File: src/rtl/bt656_pkg.sv
// Shared state encoding, configuration record and reset defaults for the
// BT.656 transmit sequencer.
package bt656_pkg;

  typedef enum logic [1:0] {
    IDLE = 2'd0,
    RUN  = 2'd1,
    GAP  = 2'd2
  } state_t;

  localparam logic        DEF_INTERLACE   = 1'b1;
  localparam logic        DEF_FIRST_FIELD = 1'b1;
  localparam logic [15:0] DEF_FIRST_LINE  = 16'd523;

  typedef struct packed {
    logic        interlace;
    logic        firstField;
    logic [15:0] firstLine;
  } txCfg_t;

endpackage

File: src/rtl/bt656_frame_tracker.sv
// Finds Vsignal rising edges, marks frame boundaries (every rise when
// progressive, every second rise when interlaced) and watches for lost sync.
module bt656_frame_tracker #(
  parameter int unsigned WDOG_CYCLES = 8000000
) (
  input  logic clock,
  input  logic reset,
  input  logic vsignal,
  input  logic interlace,
  input  logic run,
  output logic fb,
  output logic timeout
);

  localparam int WDOG_W = $clog2(WDOG_CYCLES + 1);

  logic              vD;
  logic              fieldTog;
  logic              vrise;
  logic [WDOG_W-1:0] wdog;

  assign vrise   = vsignal & ~vD;
  assign fb      = run & vrise & (~interlace | fieldTog);
  assign timeout = run & (wdog == WDOG_W'(WDOG_CYCLES - 1));

  // Outside RUN the toggle and watchdog sit at zero, so both start fresh
  // every time the stream (re)enters RUN.
  always_ff @(posedge clock) begin
    if (reset) begin
      vD       <= 1'b0;
      fieldTog <= 1'b0;
      wdog     <= '0;
    end else begin
      vD <= vsignal;
      if (!run) begin
        fieldTog <= 1'b0;
        wdog     <= '0;
      end else if (vrise) begin
        fieldTog <= ~fieldTog;
        wdog     <= '0;
      end else begin
        wdog <= wdog + WDOG_W'(1);
      end
    end
  end

endmodule

File: src/rtl/bt656_tx_ctrl.sv
// Run-time sequencer for bt656_tx: start/stop and config changes land on
// frame boundaries through a TxValid-low gap; a watchdog faults lost vsync.
//
//   state | meaning
//   IDLE  | not streaming; config written straight to the outputs
//   RUN   | streaming; new config shadowed until the next frame boundary
//   GAP   | TxValid held low while a newly applied config settles
module bt656_tx_ctrl import bt656_pkg::*; #(
  parameter int unsigned GAP_CYCLES      = 16,
  parameter int unsigned WDOG_CYCLES     = 8000000,
  parameter logic        DEF_INTERLACE   = bt656_pkg::DEF_INTERLACE,
  parameter logic        DEF_FIRST_FIELD = bt656_pkg::DEF_FIRST_FIELD,
  parameter logic [15:0] DEF_FIRST_LINE  = bt656_pkg::DEF_FIRST_LINE
) (
  input  logic        i_SysClock,
  input  logic        i_Reset,
  input  logic        i_Start,
  input  logic        i_Stop,
  input  logic        i_CfgValid,
  output logic        o_CfgReady,
  input  logic        i_CfgInterlace,
  input  logic        i_CfgFirstField,
  input  logic [15:0] i_CfgFirstLine,
  input  logic        i_Vsignal,
  input  logic        i_Fsignal,
  output logic        o_TxValid,
  output logic        o_InterlaceMode,
  output logic        o_FirstField,
  output logic [15:0] o_FirstLine,
  output logic        o_Busy,
  output logic        o_FrameDone,
  output logic [15:0] o_FrameCount,
  output logic        o_Timeout
);

  localparam int     GAP_W     = $clog2(GAP_CYCLES + 1);
  localparam txCfg_t RESET_CFG = '{DEF_INTERLACE, DEF_FIRST_FIELD, DEF_FIRST_LINE};

  state_t             state, stateN;
  txCfg_t             cfgQ, cfgN, shadowQ, shadowN, cfgIn;
  logic               pendingQ, pendingN, stopReqQ, stopReqN;
  logic               txValidQ, txValidN, frameDoneQ, frameDoneN;
  logic               timeoutQ, timeoutN, cfgReadyQ, cfgReadyN, busyQ, busyN;
  logic [15:0]        frameCountQ, frameCountN;
  logic [GAP_W-1:0]   gapCntQ, gapCntN;
  logic               fb, wdogTimeout, cfgAccept;
  logic               unusedFsignal;

  assign unusedFsignal = i_Fsignal;
  assign cfgIn         = {i_CfgInterlace, i_CfgFirstField, i_CfgFirstLine};
  assign cfgAccept     = i_CfgValid & cfgReadyQ;

  bt656_frame_tracker #(.WDOG_CYCLES(WDOG_CYCLES)) tracker (
    .clock    (i_SysClock),
    .reset    (i_Reset),
    .vsignal  (i_Vsignal),
    .interlace(cfgQ.interlace),
    .run      (state == RUN),
    .fb       (fb),
    .timeout  (wdogTimeout)
  );

  always_ff @(posedge i_SysClock) begin
    if (i_Reset) begin
      state       <= IDLE;
      cfgQ        <= RESET_CFG;
      shadowQ     <= RESET_CFG;
      pendingQ    <= 1'b0;
      stopReqQ    <= 1'b0;
      txValidQ    <= 1'b0;
      frameDoneQ  <= 1'b0;
      frameCountQ <= '0;
      timeoutQ    <= 1'b0;
      cfgReadyQ   <= 1'b1;
      busyQ       <= 1'b0;
      gapCntQ     <= '0;
    end else begin
      state       <= stateN;
      cfgQ        <= cfgN;
      shadowQ     <= shadowN;
      pendingQ    <= pendingN;
      stopReqQ    <= stopReqN;
      txValidQ    <= txValidN;
      frameDoneQ  <= frameDoneN;
      frameCountQ <= frameCountN;
      timeoutQ    <= timeoutN;
      cfgReadyQ   <= cfgReadyN;
      busyQ       <= busyN;
      gapCntQ     <= gapCntN;
    end
  end

  always_comb begin
    stateN      = state;
    cfgN        = cfgQ;
    shadowN     = shadowQ;
    pendingN    = pendingQ;
    stopReqN    = stopReqQ;
    txValidN    = txValidQ;
    frameDoneN  = 1'b0;
    frameCountN = frameCountQ;
    timeoutN    = timeoutQ;
    gapCntN     = gapCntQ;
    case (state)
      IDLE: begin
        if (cfgAccept) cfgN = cfgIn;
        if (i_Start && !i_Stop) begin
          stateN      = RUN;
          txValidN    = 1'b1;
          frameCountN = '0;
          timeoutN    = 1'b0;
        end
      end
      RUN: begin
        if (cfgAccept) begin
          shadowN  = cfgIn;
          pendingN = 1'b1;
        end
        if (i_Stop) stopReqN = 1'b1;
        if (wdogTimeout) begin
          stateN   = IDLE;
          txValidN = 1'b0;
          timeoutN = 1'b1;
          stopReqN = 1'b0;
          pendingN = 1'b0;
        end else if (fb) begin
          frameDoneN  = 1'b1;
          frameCountN = frameCountQ + 16'd1;
          if (stopReqQ || i_Stop) begin
            stateN   = IDLE;
            txValidN = 1'b0;
            stopReqN = 1'b0;
            pendingN = 1'b0;
            // a config arriving on the boundary cycle must not be lost
            if (cfgAccept) cfgN = cfgIn;
            else if (pendingQ) cfgN = shadowQ;
          end else if (pendingQ) begin
            stateN   = GAP;
            txValidN = 1'b0;
            cfgN     = shadowQ;
            pendingN = 1'b0;
            gapCntN  = GAP_W'(GAP_CYCLES - 1);
          end
        end
      end
      GAP: begin
        if (i_Stop) stopReqN = 1'b1;
        if (gapCntQ == '0) begin
          if (stopReqQ || i_Stop) begin
            stateN   = IDLE;
            stopReqN = 1'b0;
          end else begin
            stateN   = RUN;
            txValidN = 1'b1;
          end
        end else begin
          gapCntN = gapCntQ - GAP_W'(1);
        end
      end
      default: stateN = IDLE;
    endcase
    cfgReadyN = (stateN == IDLE) | ((stateN == RUN) & ~pendingN);
    busyN     = (stateN != IDLE);
  end

  assign o_TxValid       = txValidQ;
  assign o_InterlaceMode = cfgQ.interlace;
  assign o_FirstField    = cfgQ.firstField;
  assign o_FirstLine     = cfgQ.firstLine;
  assign o_CfgReady      = cfgReadyQ;
  assign o_Busy          = busyQ;
  assign o_FrameDone     = frameDoneQ;
  assign o_FrameCount    = frameCountQ;
  assign o_Timeout       = timeoutQ;

endmodule

File: config.mk
export PLATFORM = ihp-sg13g2
export DESIGN_NAME = bt656_tx_ctrl
export DESIGN_NICKNAME = d
export VERILOG_FILES = /design/src/rtl/bt656_pkg.sv /design/src/rtl/bt656_frame_tracker.sv /design/src/rtl/bt656_tx_ctrl.sv
export SDC_FILE = /design/constraint.sdc
export NUM_CORES = 1
export LEC_CHECK = 0
export BUFFER_PORTS_ARGS = -buffer_cell sg13g2_buf_4
export CORE_MARGIN = 35
export CORE_UTILIZATION = 50
export CTS_CLUSTER_DIAMETER = 100
export CTS_CLUSTER_SIZE = 5
export DETAILED_ROUTE_END_ITERATION = 6
export PLACE_DENSITY = 0.75
export SLEW_MARGIN = 20
export SYNTH_ARGS = -nofsm -noshare
export SYNTH_HDL_FRONTEND = slang
export SYNTH_HIERARCHICAL = 1
export SYNTH_SLANG_ARGS = --single-unit
File: constraint.sdc
create_clock -name i_SysClock -period 1.6 [get_ports i_SysClock]
set_input_delay 0.16 -clock i_SysClock [delete_from_list [all_inputs] [get_ports i_SysClock]]
set_output_delay 0.16 -clock i_SysClock [all_outputs]
set_load 0.02 [all_outputs]
==> results_dict.tcl <==
set metrics [dict create \
    antenna_found_initial 0 \
    muxShareOfSynthArea 0.01704 \
    grt_max_degree 17 \
    start_util 0.5249 \
    avgSynthCellArea_um2 16.97 \
    rows 33 \
    startpoint "i_Vsignal" \
    max_slew_margin 0.9026 \
    dp_cells 677 \
    wl_metal3_mm 6.985 \
    r2r_setup_slack_ns 0.13 \
    portBuffers 62 \
    synth-xor-area-share 0.04431 \
    netlist_area_um2 8517 \
    drt-total-wl_mm 15.53 \
    gr-total-overflow 0 \
    die_h_um 200.5 \
    setup_violations 0 \
    post-place-ws_ns 0.07010 \
    p_per_area_nw_per_um2 445.6 \
    report.final.slew_viol_count 0 \
    fin_setup_tns_ns 0 \
    yosysWarnings 4 \
    core_area_um2 16230 \
    yosys-top-cells-area "dfrbpq_1, nor2_1, nand3_1, nand2_1, a21oi_1" \
    timing.rr.start "state[1]" \
    h-tree-depth 4 \
    endpoint "o_FirstLine[11]" \
    wl_per_cell_um 21.75 \
    worstSkewPairLatency_ns 0.34 \
    nets 736 \
    synth_ff_type "dfrbpq_1" \
    tightest_slew_ns 0.2441 \
    fin_crit_sh 0.9493 \
    synth_top_area_cell "dfrbpq_1" \
    cp_max_fo 8 \
    tritoncts "done" \
    ioPinCount 64 \
    layout-area-overhead-vs-synth_pct 27.78 \
    synth-compound-area-share 0.07306 \
    synth_comb_area_leader "simple AND/OR/NAND/NOR gates" \
    clk_path_buf_depth 2 \
    diodes 0 \
    drv_cap 0 \
    drc 0 \
    finalNonFillerCells 714 \
    fmax_ghz 0.6584 \
    synthCells 502 \
    cts_sinks 91 \
    drive_above_1_share 0.1457 \
    violations "max-fanout violations" \
    rsz0062_at_grt "no" \
    arrival_ns 1.74 \
    wl_metal2_mm 8.281 \
    wl_metal4_um 260 \
    hold_class "primary input to flop" \
    ys_seq_elements 91 \
    hold_ws_ns 0.01972 \
    cts.reportedPaths.clkPinSlew_ns 0.04 \
    end_kind "flop" \
    design.die.area_um2 40200 \
    cts_buffers 17 \
    synth_top_area_frac 0.5234 \
    gp_congestion 0.5247 \
    ant_nets 0 \
    drv_fanout 1 \
    drt_iter0_drc 129 \
    routed_via_density 5.438 \
    hold_viol 0 \
    cts_root_buf "buf_4" \
    min_period_ns 1.519 \
    cp_data_required_time_ns 1.82 \
    crit_type "primary input to flop" \
    fin_total_pwr_mw 4.849 \
    final.setup_skew_ns 0.009178 \
    irDropWorstVdd_mv 4.076 \
    yosysSeqAreaShare 0.5234 \
    yosys.area_share.simple 0.3023 \
    grt_pass1_vias 4068 \
    dp_hpwl_mm 12.16 \
    setup_ws_ns 0.08116 \
    dr.pass1.iters 4 \
    grt_pass1_wl_mm 24.95 \
    min_path_cells 2 \
    num_vias 3883 \
    die_w_um 200.5 \
    reg2reg_depth 12 \
    crit_path_start_kind "primary input" \
    num_tap_cells 0 \
    grt_usage 0.05326 \
    status "complete, but fails checks" \
    synth.distinct_cells 35 \
    r2r_end "o_FirstLine[11]" \
    p_leak_nw 399.0 \
]
-- layout make-up --
class                      count  area, um^2
inverter                      15       87.09
timing repair buffer         127        1533
sequential                    91        4458
clock inverter                 5       27.22
tie                           91       660.4
clock buffer                  17       391.9
fill                         784        5343
multi-input combinational    368        3725
-- sequential cells by signal, summed over array words and instances, names as in the netlist --
name,count
shadowQ,18
o_FrameCount,16
tracker/fieldTog,1
o_Busy,1
stopReqQ,1
o_FirstField,1
tracker/wdog,23
o_FrameDone,1
o_InterlaceMode,1
o_Timeout,1
pendingQ,1
o_TxValid,1
state,2
o_FirstLine,16
o_CfgReady,1
tracker/vD,1
gapCntQ,5
-- cells in the final DEF (no fill, tap or decap), types with 19 or more instances in the layout --
master / instances
nand2_1: 42
dfrbpq_1: 91
tiehi: 91
buf_4: 65
or2_1: 19
xnor2_1: 20
buf_1: 46
a21oi_1: 33
inv_1: 19
nand3_1: 38
nor2_1: 49
nand2b_1: 29
-- worst max-delay path, stage by stage --
cell	delay [ns]
dlygate4sd3_1	0.35
buf_4	0.09
nor2b_1	0.14
and3_1	0.19
nor2b_1	0.12
a22oi_1	0.09
a21oi_2	0.19
buf_1	0.21
and3_1	0.16
nor3_2	0.04
-- kinds of logic after synthesis --
group           Yosys count
simple gates            271
compound gates           63
mux                       8
xor+xnor                 26
flops                    91
other cells               2
buf+inv                  41
-- timing repair --
item	CTS	global route
hold buffers	13	1
gates resized for setup	0	2
hold endpoints to repair	12	1
setup buffers	0	1
setup endpoints to repair	0	26
-- cells in the mapped netlist, types with 3 or more instances --
master,instances
xnor2_1,20
nand2_1,42
nand2b_1,29
mux2_1,8
a21oi_1,33
nor3_1,12
a22oi_1,4
inv_1,14
xor2_1,6
o21ai_1,16
or2_1,19
or4_1,4
buf_1,16
nand3_1,38
buf_4,3
a21o_1,6
dfrbpq_1,91
and3_1,14
nor4_1,12
nand4_1,11
or3_1,9
nor3_2,12
and2_1,5
buf_2,6
nor2_1,50
nor2b_1,7
-- power breakdown --
part           switching [mW]  total [mW]  internal, mW
registers              0.0219        3.14          3.12
logic                   0.201       0.385         0.184
clock network           0.560        1.32         0.764
-- metrics by stage --
stage | utilization | area, um^2
2_1_floorplan | - | 9163
3_3_place_gp | 0.6300 | 10220
3_5_place_dp | 0.6300 | 10220
4_1_cts | 0.6689 | 10850
5_1_grt | 0.6707 | 10880
6_report | 0.6707 | 10880
-- layer usage --
metal / vias up / GRT usage / part of all wire
Metal5: - / 0 / 0
Metal4: 0 / 0 / 0.017
Metal3: 61 / 0.08540 / 0.45
Metal2: 1694 / 0.1325 / 0.53
Metal1: 2128 / - / -
-- how the worst min path moves through the flow --
stage	endpoint	slack, ns	from
CTS	shadowQ[15]	0.0009	i_CfgFirstLine[15]
global placement	gapCntQ[4]	0.26	gapCntQ[4]
detailed placement	gapCntQ[4]	0.27	gapCntQ[4]
floorplan	tracker/vD	0.21	i_Reset
global route	stopReqQ	0.002	i_Stop
finish	o_FirstLine[3]	0.02	i_Reset
(Power assumes the default switching activity.)
